<file path="src/rtl/pc_seq_pkg.sv">
// Shared definitions for the program-counter sequencer: command encoding,
// flag bit positions and the conditional-jump evaluator.
package pc_seq_pkg;

   typedef enum logic [3:0] {
      SEQ_NXT  = 4'd0,
      SEQ_JMP  = 4'd1,
      SEQ_JEQ  = 4'd2,
      SEQ_JNE  = 4'd3,
      SEQ_JGT  = 4'd4,
      SEQ_JLT  = 4'd5,
      SEQ_JGE  = 4'd6,
      SEQ_JLE  = 4'd7,
      SEQ_JCR  = 4'd8,
      SEQ_CALL = 4'd9,
      SEQ_RET  = 4'd10,
      SEQ_HALT = 4'd11
   } seq_op_e;

   localparam int unsigned FLAG_Z = 0;
   localparam int unsigned FLAG_N = 1;
   localparam int unsigned FLAG_C = 2;
   localparam int unsigned FLAG_W = 3;

   // True when a conditional jump should be taken; false for non-conditional ops.
   function automatic logic cond_true(input logic [3:0] op, input logic [FLAG_W-1:0] f);
      logic z, n, c;
      z = f[FLAG_Z];
      n = f[FLAG_N];
      c = f[FLAG_C];
      case (op)
         SEQ_JEQ: cond_true = z;
         SEQ_JNE: cond_true = ~z;
         SEQ_JGT: cond_true = ~n & ~z;
         SEQ_JLT: cond_true = n;
         SEQ_JGE: cond_true = ~n;
         SEQ_JLE: cond_true = n | z;
         SEQ_JCR: cond_true = c;
         default: cond_true = 1'b0;
      endcase
   endfunction

endpackage

</file>
<file path="src/rtl/return_stack.sv">
// LIFO return-address stack; top of stack lives at index depth-1.
module return_stack #(
   parameter int unsigned DEPTH = 4,
   parameter int unsigned W     = 8
) (
   input  logic                       clk,
   input  logic                       rst,
   input  logic                       push,
   input  logic                       pop,
   input  logic [W-1:0]               din,
   output logic [W-1:0]               dout,
   output logic [$clog2(DEPTH):0]     depth,
   output logic                       full,
   output logic                       empty
);

   localparam int unsigned AW = $clog2(DEPTH);
   localparam int unsigned DW = AW + 1;

   logic [W-1:0]  mem [DEPTH];
   logic [AW-1:0] top_idx;

   assign top_idx = AW'(depth - DW'(1));
   assign dout    = mem[top_idx];
   assign full    = (depth == DW'(DEPTH));
   assign empty   = (depth == '0);

   // Occupancy counter; contents need no reset since depth gates every read.
   always_ff @(posedge clk) begin
      if (rst) begin
         depth <= '0;
      end else if (push && !full) begin
         depth <= depth + DW'(1);
      end else if (pop && !empty) begin
         depth <= depth - DW'(1);
      end
   end

   always_ff @(posedge clk) begin
      if (push && !full) begin
         mem[depth[AW-1:0]] <= din;
      end
   end

endmodule

</file>
<file path="src/rtl/pc_sequencer.sv">
// Program-counter sequencer: picks the next instruction address each cycle
// from increment, jumps, call/return and halt, with ALU-captured status flags.
module pc_sequencer
   import pc_seq_pkg::*;
#(
   parameter int unsigned PC_W        = 8,
   parameter int unsigned STACK_DEPTH = 4
) (
   input  logic                            clk,
   input  logic                            rst,
   input  logic [3:0]                      seq_op,
   input  logic [PC_W-1:0]                 target,
   input  logic                            flag_load,
   input  logic [7:0]                      alu_result,
   input  logic                            alu_carry,
   output logic [PC_W-1:0]                 pc,
   output logic [2:0]                      flags,
   output logic [$clog2(STACK_DEPTH):0]    depth,
   output logic                            halted,
   output logic                            stack_err
);

   logic [PC_W-1:0] pc_inc;
   logic [PC_W-1:0] pc_nxt;
   logic [2:0]      flags_nxt;
   logic            halted_nxt;
   logic            err_nxt;
   logic            push;
   logic            pop;
   logic [PC_W-1:0] stk_top;
   logic            stk_full;
   logic            stk_empty;

   assign pc_inc = pc + PC_W'(1);

   return_stack #(
      .DEPTH (STACK_DEPTH),
      .W     (PC_W)
   ) u_stack (
      .clk   (clk),
      .rst   (rst),
      .push  (push),
      .pop   (pop),
      .din   (pc_inc),
      .dout  (stk_top),
      .depth (depth),
      .full  (stk_full),
      .empty (stk_empty)
   );

   // Next-state selection; a halted sequencer ignores every command.
   always_comb begin
      pc_nxt     = pc;
      halted_nxt = halted;
      err_nxt    = stack_err;
      push       = 1'b0;
      pop        = 1'b0;

      if (!halted) begin
         case (seq_op)
            SEQ_JMP: pc_nxt = target;
            SEQ_JEQ, SEQ_JNE, SEQ_JGT, SEQ_JLT,
            SEQ_JGE, SEQ_JLE, SEQ_JCR: begin
               pc_nxt = cond_true(seq_op, flags) ? target : pc_inc;
            end
            SEQ_CALL: begin
               if (!stk_full) begin
                  push   = 1'b1;
                  pc_nxt = target;
               end else begin
                  pc_nxt  = pc_inc;
                  err_nxt = 1'b1;
               end
            end
            SEQ_RET: begin
               if (!stk_empty) begin
                  pop    = 1'b1;
                  pc_nxt = stk_top;
               end else begin
                  pc_nxt  = pc_inc;
                  err_nxt = 1'b1;
               end
            end
            SEQ_HALT: halted_nxt = 1'b1;
            default:  pc_nxt = pc_inc;
         endcase
      end

      // Flags track the ALU whenever requested, even while halted.
      flags_nxt = flags;
      if (flag_load) begin
         flags_nxt[FLAG_Z] = (alu_result == 8'h00);
         flags_nxt[FLAG_N] = alu_result[7];
         flags_nxt[FLAG_C] = alu_carry;
      end
   end

   always_ff @(posedge clk) begin
      if (rst) begin
         pc        <= '0;
         flags     <= '0;
         halted    <= 1'b0;
         stack_err <= 1'b0;
      end else begin
         pc        <= pc_nxt;
         flags     <= flags_nxt;
         halted    <= halted_nxt;
         stack_err <= err_nxt;
      end
   end

endmodule

</file>
<file path="config.mk">
export PLATFORM = ihp-sg13g2
export DESIGN_NAME = pc_sequencer
export DESIGN_NICKNAME = d
export VERILOG_FILES = /design/src/rtl/pc_seq_pkg.sv /design/src/rtl/return_stack.sv /design/src/rtl/pc_sequencer.sv
export SDC_FILE = /design/constraint.sdc
export NUM_CORES = 1
export LEC_CHECK = 0
export BUFFER_PORTS_ARGS = -buffer_cell sg13g2_buf_2
export CAP_MARGIN = 20
export CORE_UTILIZATION = 51
export CTS_BUF_LIST = sg13g2_buf_4
export DETAILED_ROUTE_END_ITERATION = 12
export GPL_ROUTABILITY_DRIVEN = 1
export PLACE_DENSITY = 0.77
export SLEW_MARGIN = 25
export SYNTH_ARGS = -nofsm -noshare
export SYNTH_HDL_FRONTEND = slang
export SYNTH_SLANG_ARGS = --single-unit
</file>
<file path="constraint.sdc">
create_clock -name clk -period 1.2 [get_ports clk]
set_input_delay 0.12 -clock clk [delete_from_list [all_inputs] [get_ports clk]]
set_output_delay 0.12 -clock clk [all_outputs]
set_load 0.03 [all_outputs]
</file>
==> summary.txt, run 1 <==
Clocking
  • CTS tree: built
  • Clock sink count: 48
  • Clock buffer count from CTS: 9
  • CTS Hold Bufs: 0
  • Clock root buffer: buf_4
  • CTS clk-pin slew, worst paths: 0.05 ns
  • Max Buffers Root-to-Sink: 2
  • Clock latency on the worst-skew pair: 0.23 ns
  • H-tree depth: 3

Synthesis
  • Simple-Gate Fraction of Synth Area: 16.1%
  • Post-synthesis compound-gate area fraction: 14.1%
  • Mux contribution to synthesized area: 11.6%
  • Synth Flop Type: dfrbpq_1
  • Yosys reg bits: 48
  • Synth cell types: 37
  • Post-synth top area share: 49.0%
  • Post-Synthesis Cells: 261
  • Seq/Total Area, Yosys: 49.0%
  • Area contributors post-synth: dfrbpq_1 (49%), mux4_1 (6.4%), mux2_1 (5.3%)
  • Area share of xor/xnor cells in the synthesized design: 3.02%
  • Syn. warnings: 1
  • Combinational family with the most area after synthesis: simple AND/OR/NAND/NOR gates
  • Cell taking the most area after synthesis: dfrbpq_1
  • Mean Syn Cell Area: 18.4 um^2
  • Cell area after synthesis: 4800 um^2

Timing
  • Hold Slack: 0.0662 ns
  • Pins Over Slew Limit: 0
  • Pins over their fanout limit: 0
  • Finish-stage setup viols: 1
  • Final hold violation count: 0
  • Crit path time final: 1.24 ns
  • RSZ-0062 raised after global routing: true
  • Worst Setup Slack, final: -0.0421 ns
  • Worst slew margin: 90.5%
  • Tightest Pin Transition: 0.238 ns
  • Clock Skews: 0.00861 ns
  • Crit share post-route: 104%
  • Peak Freq: 805 MHz
  • Setup_tns: -0.0421 ns

Setup path
  • CP required: 1.29 ns
  • CP startpoint kind: flop
  • CP Data Arrival Time: 1.34 ns
  • CP Cell Sequence: nand2_2 > and4_1 > or4_1 > buf_8 > buf_1 > a221oi_1 > o21ai_1 > o21ai_1
  • Crit path kind: reg2reg
  • Worst setup path startpoint: flags[1]
  • CP max stage cell: or4_1
  • Worst Setup End Kind: flop
  • CP max stage delay: 0.25 ns
  • Reg2reg start: flags[1]
  • Max FO, Critical Path: 4
  • Crit path top cell by count: o21ai_1

Routing
  • Drt drc: 0
  • Total wire length: 8.95 mm
  • Avg Vias per Cell: 5.63
  • Final ANT Viol Nets: 0
  • Vias: 2202
  • Avg WL per Cell: 22.9 um
  • Iteration-0 DRC Markers: 175
  • 1st-pass router iterations: 4

Pwr
  • Pint: 2890 uW
  • P_sw: 679 uW
  • Pwr Density: 603 nW/um^2
  • Leakage power: 0.227 uW
  • Seq pwr share: 68.6%
  • Maximum vdd drop: 4660 uV
  • Sw Share: 19.0%
  • Combinational share of power: 13.4%
  • Clock power share: 18.0%

Worst hold path
  • Worst hold path type: in2reg
  • Hold path start: alu_carry

Global route
  • Total gr overflow: 0
  • First-pass GRT wire length: 14.2 mm
  • Initial antenna violation count: 0
  • Vias in the first global route: 2263
  • All-Layer GR Usage: 7.18%
  • Largest net degree at the start of global routing: 9

Floorplan
  • Core Region: 9120 um^2
  • I/O pins: 40
  • FP Rows: 25
  • Tap cell count: 0
  • Die ar.: 17400 um^2
  • Die X: 132 um
  • Chip Height: 132 um
  • Initial Utilization: 52.6%

Layout
  • Highest-count cells in the layout ignoring fill and taps: tiehi (48), buf_2 (48), dfrbpq_1 (43)
  • Ratio of cells with drive above 1 in the final layout: 20.7%
  • Antenna diode count: 0
  • Nets@finish: 414
  • P&R area growth vs syn: 23.5%

Place
  • GP Congestion: 0.436
  • Post-detail-place hpwl: 7.06 mm
  • Post-place setup slack: -0.0383 ns
  • IO buf count: 39

Run status
  • Failing checks: setup timing
  • Outcome: finished with violations

Flow run
  • Max Cap Viol: 0
==> repair_timing <==
action,CTS,global route
setup buffers,0,3
pin swaps,2,7
gates cloned,0,0
endpoints found under the hold margin,0,0
gates resized for setup,1,3
setup endpoints to repair,3,12
==> layer usage <==
metal | routed length [um] | GRT usage, %
Metal2 | 5020 | 19.4
Metal3 | 3690 | 10.4
Metal4 | 245 | 0.0813
Metal5 | 0 | 0
==> layout make-up <==
class                           count  area (um^2)
Clock inverter                      3         16.3
Multi-Input combinational cell    181         2160
Inverter                           14         78.0
Timing Repair Buffer               88          836
Fill cell                         470         3190
Clock buffer                        9          131
Sequential cell                    48         2360
Tie cell                           48          348
==> state kept, by name (all words and copies together) (netlist names) <==
signal,flops
stack_err,1
pc,8
u_stack.depth,3
u_stack.mem,32
halted,1
flags,3
==> synth_stat cells (6+ instances only) <==
cell type / n
and2_1: 6
a221oi_1: 12
xnor2_1: 7
nor2b_1: 6
mux4_1: 8
nor2_1: 18
mux2_1: 14
nand2_1: 19
o21ai_1: 19
nand2b_1: 7
dfrbpq_1: 48
a21oi_1: 26
inv_1: 13
==> power by group through the flow <==
stage	combinational, uW	clock [uW]	sequential [uW]
after floorplan	285	0	2500
after global placement	449	0	2480
after detailed placement	463	0	2480
after CTS	471	659	2450
after global routing	525	717	2460
final	478	643	2450
==> per-stage QoR <==
stage / instances / cell area (um^2) / total power, uW / utilization, %
after floorplan: 308 / 5160 / 2790 / -
after global placement: 376 / 5740 / 2930 / 62.9
after detailed placement: 376 / 5740 / 2950 / 62.9
after CTS: 388 / 5900 / 3580 / 64.7
after global routing: 391 / 5930 / 3700 / 65.0
final: 391 / 5930 / 3570 / 65.0
==> path summary, 6_finish.rpt <==
check / cells after the start / endpoint / slack [ns]
worst max-delay path: 8 / pc[4] / -0.04
worst min-delay path: 3 / flags[2] / 0.07
worst max register to register: 8 / pc[4] / -0.04
worst min register to register: 2 / stack_err / 0.29
==> worst max-delay path, delay by kind of cell (launching register included) <==
kind,cells,cell delay [ns]
and+or+nand+nor,3,0.38
AOI/OAI and AO/OA,3,0.35
DFF,1,0.20
buffers and inverters,2,0.18
==> cell families after synthesis <==
family / count (synthesis)
AND/OR/NAND/NOR: 84
AO/OA/AOI/OAI: 65
flip-flops: 48
buffers and inverters: 31
multiplexers: 22
XOR/XNOR: 10
other: 1
(Power assumes the default switching activity.)
==> inputs of run 2 (changes only) <==
--- a/config.mk
+++ b/config.mk
@@ -7,11 +7,11 @@
 export LEC_CHECK = 0
 export BUFFER_PORTS_ARGS = -buffer_cell sg13g2_buf_2
 export CAP_MARGIN = 20
-export CORE_UTILIZATION = 51
+export CORE_UTILIZATION = 45
 export CTS_BUF_LIST = sg13g2_buf_4
 export DETAILED_ROUTE_END_ITERATION = 12
 export GPL_ROUTABILITY_DRIVEN = 1
-export PLACE_DENSITY = 0.77
+export PLACE_DENSITY = 0.66
 export SLEW_MARGIN = 25
 export SYNTH_ARGS = -nofsm -noshare
 export SYNTH_HDL_FRONTEND = slang
==> constraint.sdc (replaced) <==
create_clock -name clk -period 1.35 [get_ports clk]
set_input_delay 0.135 -clock clk [delete_from_list [all_inputs] [get_ports clk]]
set_output_delay 0.135 -clock clk [all_outputs]
set_load 0.03 [all_outputs]
==> run 2 against run 1 <==
  * The run now ends clean
  * Count of clock-buffer cells in the layout unchanged
  * Via count down 4.0%
  * First-iteration DRC count shrank 21%
  * Critical path depth decreased by 2
  * Die area is 9.7% higher
  * Cell area is 4.2% lower
  * Wire length barely moved
  * Fmax fell by 1.1%
  * Largest cell class unchanged
==> summary.txt, run 2 (synthesis results as in run 1) <==
Run status
  • Outcome: complete, no violations

Floorplan
  • Chip Height: 138 um
  • Core Region: 10100 um^2
  • FP Rows: 26
  • Die ar.: 19100 um^2
  • Die X: 138 um
  • Initial Utilization: 47.5%
  • I/O pins: 40
  • Tap cell count: 0

Layout
  • Filler Cells Inserted: 559
  • Nets@finish: 397
  • Antenna diode count: 0
  • Final Instance Area: 5680 um^2
  • Highest-count cells in the layout ignoring fill and taps: dfrbpq_1 (48), tiehi (48), buf_2 (41)
  • Max FFs per register: 32
  • Register area: 2350 um^2
  • Final Util: 56.3%
  • Ratio of cells with drive above 1 in the final layout: 17.0%
  • Area occupied by multi-input gates: 2150 um^2
  • P&R area growth vs syn: 18.4%

Setup path
  • Worst r2r dst: pc[4]
  • CP max stage delay: 0.24 ns
  • CP Cell Sequence: nand2_1 > and4_1 > or4_1 > a21o_2 > a221oi_1 > o21ai_1
  • Worst setup path startpoint: flags[1]
  • Register-to-Register Path Depth: 6
  • CP required: 1.46 ns
  • Worst setup endpoint: pc[4]
  • Reg2reg start: flags[1]
  • CP Data Arrival Time: 1.37 ns
  • CP startpoint kind: flop
  • Crit path kind: reg2reg
  • Worst Setup End Kind: flop
  • Max FO, Critical Path: 8
  • CP max stage cell: or4_1
  • FF-to-FF setup slack: 0.09 ns

Place
  • Placed Area: 5550 um^2
  • Post-detail-place hpwl: 7.09 mm
  • GP Congestion: 0.487
  • IO buf count: 39

Routing
  • Final ANT Viol Nets: 0
  • 1st-pass router iterations: 4
  • Avg Vias per Cell: 5.70
  • Vias: 2114
  • Avg WL per Cell: 24.1 um
  • Drt drc: 0
  • Total wire length: 8.95 mm
  • Iteration-0 DRC Markers: 139

Flow run
  • Max Cap Viol: 0

Clocking
  • # Post-CTS Setup Buffers: 0
  • Clock buffer count from CTS: 9
  • CTS tree: built
  • Clock sink count: 48
  • Clock root buffer: buf_4
  • H-tree depth: 3
  • Clock latency on the worst-skew pair: 0.23 ns
  • CTS clk-pin slew, worst paths: 0.05 ns
  • Max Buffers Root-to-Sink: 2
  • Post-cts sizing count: 0
  • CTS Hold Bufs: 0

Timing
  • Finish-stage setup viols: 0
  • Clock Skews: 0.00481 ns
  • Worst slew margin: 87.2%
  • Hold Slack: 0.0624 ns
  • Final hold violation count: 0
  • Pins over their fanout limit: 0
  • Crit share post-route: 93.0%
  • Crit path time final: 1.26 ns
  • RSZ-0062 raised after global routing: false
  • Tightest Pin Transition: 0.322 ns
  • Pins Over Slew Limit: 0
  • Setup_tns: 0 ns
  • Peak Freq: 796 MHz

Pwr
  • Pint: 2540 uW
  • Pwr Density: 552 nW/um^2
  • Tot Pwr: 3130 uW
  • Maximum vdd drop: 8980 uV
  • Leakage power: 0.300 uW
  • Seq pwr share: 69.5%
  • Combinational share of power: 12.7%
  • Clock power share: 17.8%
  • Sw Share: 18.9%
  • P_sw: 591 uW

Global route
  • Largest net degree at the start of global routing: 9
  • Vias in the first global route: 2170
  • Total gr overflow: 0
  • Initial antenna violation count: 0
  • All-Layer GR Usage: 6.63%
  • First-pass GRT wire length: 14.2 mm

Worst hold path
  • Worst hold path type: in2reg
## run 2: critical path: cells and delay by family, from the launching register on
kind	cells	cell delay, ns
flip-flops	1	0.22
AO/OA/AOI/OAI	3	0.50
AND/OR/NAND/NOR	3	0.43
## run 2: worst min-delay path by stage
stage          slack [ns]           endpoint  cells past startpoint               from
2_1_floorplan        0.24           flags[1]                      2          flag_load
3_3_place_gp         0.27  u_stack.mem[1][1]                      2  u_stack.mem[1][1]
3_5_place_dp         0.28  u_stack.mem[1][0]                      2  u_stack.mem[1][0]
4_1_cts              0.06           flags[2]                      3          alu_carry
5_1_grt              0.05           flags[2]                      3          alu_carry
6_report             0.06           flags[2]                      3          alu_carry
## run 2: area by class of cell
cell class | count | share of cell area [%]
flip-flops and latches | 48 | 41.4
multi-input cells | 181 | 37.9
repair buffers | 71 | 10.9
tie cells | 48 | 6.13
clock buffers | 9 | 2.30
inverters | 14 | 1.37
## run 2: power groups by stage
stage	sequential, uW	combinational, uW	clock [uW]
2_1_floorplan	2220	249	0
3_3_place_gp	2200	391	0
3_5_place_dp	2200	394	0
4_1_cts	2180	396	577
5_1_grt	2190	442	628
6_report	2180	397	559
## run 2: through the flow
step	worst slack, ns	cells
floorplan	0.0671	308
global placement	0.0646	362
detailed placement	0.0511	362
CTS	0.0790	371
global route	0.0101	371
finish	0.0939	371
## run 2: metal layers
layer / vias up / wire length, um / global-route usage (%)
Metal5: - / 0 / 0
Metal1: 1151 / - / -
Metal3: 32 / 4050 / 10.4
Metal4: 0 / 143 / 0
Metal2: 931 / 4750 / 16.9
==> inputs of run 3 (changes only) <==
--- a/config.mk
+++ b/config.mk
@@ -15,4 +15,5 @@
 export SLEW_MARGIN = 25
 export SYNTH_ARGS = -nofsm -noshare
 export SYNTH_HDL_FRONTEND = slang
+export SYNTH_HIERARCHICAL = 1
 export SYNTH_SLANG_ARGS = --single-unit
==> run 3 against run 2 <==
  * Synthesized area increased by 5.1%
  * Count of clock-buffer cells in the layout unchanged
  * Clock power increased by 6.8%
  * Sequential power about the same
  * Via count increased by 8.4%
  * Cell area increased by 4.0%
  * Register-to-register slack improved by 0.05 ns
  * Die area increased by 3.8%
  * Global-route usage increased by 0.33 points
  * Final cell count increased by 4.0%
  * Core utilization decreased by 1.2 points
  * Total power decreased by 0.64%
  * Largest power group unchanged
  * Highest routed layer unchanged
==> summary.txt, run 3 <==
Global route
  • Initial antenna violation count: 0
  • First-pass GRT wire length: 15.3 mm
  • All-Layer GR Usage: 6.96%
  • Vias in the first global route: 2384
  • Total gr overflow: 0
  • Largest net degree at the start of global routing: 9

Synthesis
  • Cell area after synthesis: 5040 um^2
  • Seq/Total Area, Yosys: 46.6%
  • Cell taking the most area after synthesis: dfrbpq_1
  • Synth Flop Type: dfrbpq_1
  • Syn. warnings: 4
  • Commonest cells post-synth: dfrbpq_1 (48), mux2_1 (32), nand2_1 (24)
  • Top-count cell post-synth: dfrbpq_1
  • Yosys reg bits: 48
  • Area contributors post-synth: dfrbpq_1 (47%), mux2_1 (12%), mux4_1 (6.0%)
  • Synth cell types: 33
  • Mean Syn Cell Area: 18.4 um^2
  • Post-synth top area share: 46.6%
  • Post-Synthesis Cells: 274

Setup path
  • Crit path top cell by count: nand2b_1
  • Worst Setup End Kind: flop
  • CP required: 1.46 ns
  • CP Cell Sequence: nor3_2 > nand2b_1 > nor4_2 > buf_1 > nand2b_1 > a221oi_1 > nor3_1
  • Crit path kind: reg2reg
  • CP max stage cell: buf_1
  • CP Data Arrival Time: 1.32 ns
  • CP max stage delay: 0.24 ns
  • CP startpoint kind: flop
  • Max FO, Critical Path: 8

Routing
  • Avg WL per Cell: 25.3 um
  • Drt drc: 0
  • Avg Vias per Cell: 5.94
  • Wl on Metal2: 5.25 mm
  • 1st-pass router iterations: 4
  • Routed Metal3 length: 4.29 mm
  • Total wire length: 9.77 mm
  • Metal4 wire length: 228 um
  • Vias: 2291
  • Highest metal used: Metal4
  • Final ANT Viol Nets: 0
  • Iteration-0 DRC Markers: 170

Run status
  • Outcome: complete, no violations

Pwr
  • Maximum vdd drop: 5730 uV
  • Leakage power: 0.327 uW
  • Pwr Density: 527 nW/um^2

Timing
  • Final hold violation count: 0
  • Worst slew margin: 84.6%
  • Hold Slack: 0.0749 ns
  • Pins Over Slew Limit: 0
  • Crit share post-route: 89.4%
  • Pins over their fanout limit: 0
  • Setup_tns: 0 ns
  • RSZ-0062 raised after global routing: false
  • Peak Freq: 828 MHz
  • Worst Setup Slack, final: 0.143 ns
  • Crit path time final: 1.21 ns
  • Tightest Pin Transition: 0.385 ns
  • Finish-stage setup viols: 0
  • Clock Skews: 0.00489 ns

Layout
  • Final Util: 55.1%
  • Non-filler cells in the finished layout: 386
  • Nets@finish: 405
  • Register area: 2360 um^2
  • Filler Cells Inserted: 599
  • Antenna diode count: 0
  • Max FFs per register: 32
  • Highest-count cells in the layout ignoring fill and taps: tiehi (48), dfrbpq_1 (46), buf_2 (46)
  • Area occupied by multi-input gates: 2380 um^2
  • Most common cell after layout, fill and taps aside: tiehi
  • P&R area growth vs syn: 17.2%
  • Ratio of cells with drive above 1 in the final layout: 15.8%

Clocking
  • CTS clk-pin slew, worst paths: 0.05 ns
  • CTS tree: built
  • Clock sink count: 48
  • # Post-CTS Setup Buffers: 0
  • H-tree depth: 3
  • Clock latency on the worst-skew pair: 0.23 ns
  • Max Buffers Root-to-Sink: 2
  • Clock root buffer: buf_4
  • Clock buffer count from CTS: 9

Place
  • Post-detail-place hpwl: 7.48 mm
  • Post-place setup slack: 0.118 ns
  • GP Congestion: 0.484
  • IO buf count: 39
  • Dpl cells: 370

Floorplan
  • Die X: 141 um
  • Tap cell count: 0
  • I/O pins: 40
  • Initial Utilization: 47.0%
  • Chip Height: 141 um
  • Die ar.: 19800 um^2
  • Core Region: 10700 um^2
  • FP Rows: 27

Worst hold path
  • Worst hold path type: in2reg

Flow run
  • Max Cap Viol: 0
==> run 3: changes by cell type after synthesis, moves of 5 or more <==
cell | previous run | this run
a21oi_1 | 26 | 9
mux2_1 | 14 | 32
nand2_1 | 19 | 24
nand3_1 | 5 | 13
nand4_1 | 1 | 10
nor2_1 | 18 | 8
or2_1 | 3 | 11
xnor2_1 | 7 | 0
==> run 3: logic make-up after synthesis <==
kind of cell           count (synthesis)  share of synthesized area [%]
buffers and inverters                 32                           5.87
XOR/XNOR                               2                          0.576
multiplexers                          40                           17.6
AO/OA/AOI/OAI                         46                           9.78
other                                  2                          0.288
flip-flops                            48                           46.6
AND/OR/NAND/NOR                      104                           19.3
==> run 3: power breakdown <==
part	internal [uW]	total, uW	switching (uW)
clock network	262	597	335
logic	161	364	203
registers	2090	2150	64.5
total	2510	3110	603
==> run 3: timing repair <==
action | CTS | global route
resized for setup | 0 | 1
hold buffers | 0 | 0
hold endpoints to repair | 0 | 0
setup endpoints to repair | 0 | 1
==> run 3: through the flow <==
stage               power (uW)  area (um^2)
floorplan                 2420         5400
global placement          2530         5740
detailed placement        2540         5740
CTS                       3130         5910
global route              3240         5910
finish                    3110         5910
==> run 3: final cells by class <==
cell class / count / area share, %
clock buffer: 9 / 2.21
clock inverter: 7 / 0.645
inverter: 12 / 1.11
multi-input combinational: 192 / 40.3
sequential: 48 / 39.9
tie: 48 / 5.89
timing repair buffer: 70 / 10.0
==> run 3: critical path: cells and delay by family (launching register included) <==
family	cells	cell delay, ns
and+or+nand+nor	5	0.50
AOI/OAI and AO/OA	1	0.14
DFF	1	0.23
buffers and inverters	1	0.24
==> run 3: layer usage <==
metal	vias up	global-route usage, %
Metal5	-	0
Metal4	0	0
Metal3	36	11.2
Metal2	1050	17.3
Metal1	1205	-
==> run 3: worst paths after layout <==
check                        start               end  slack (ns)  cells past startpoint
setup / recovery  u_stack/depth[0]  u_stack/depth[1]        0.14                      7
hold / removal                 rst          flags[1]        0.07                      2
hold reg to reg          stack_err         stack_err        0.29                      2
setup reg to reg  u_stack/depth[0]  u_stack/depth[1]        0.14                      7
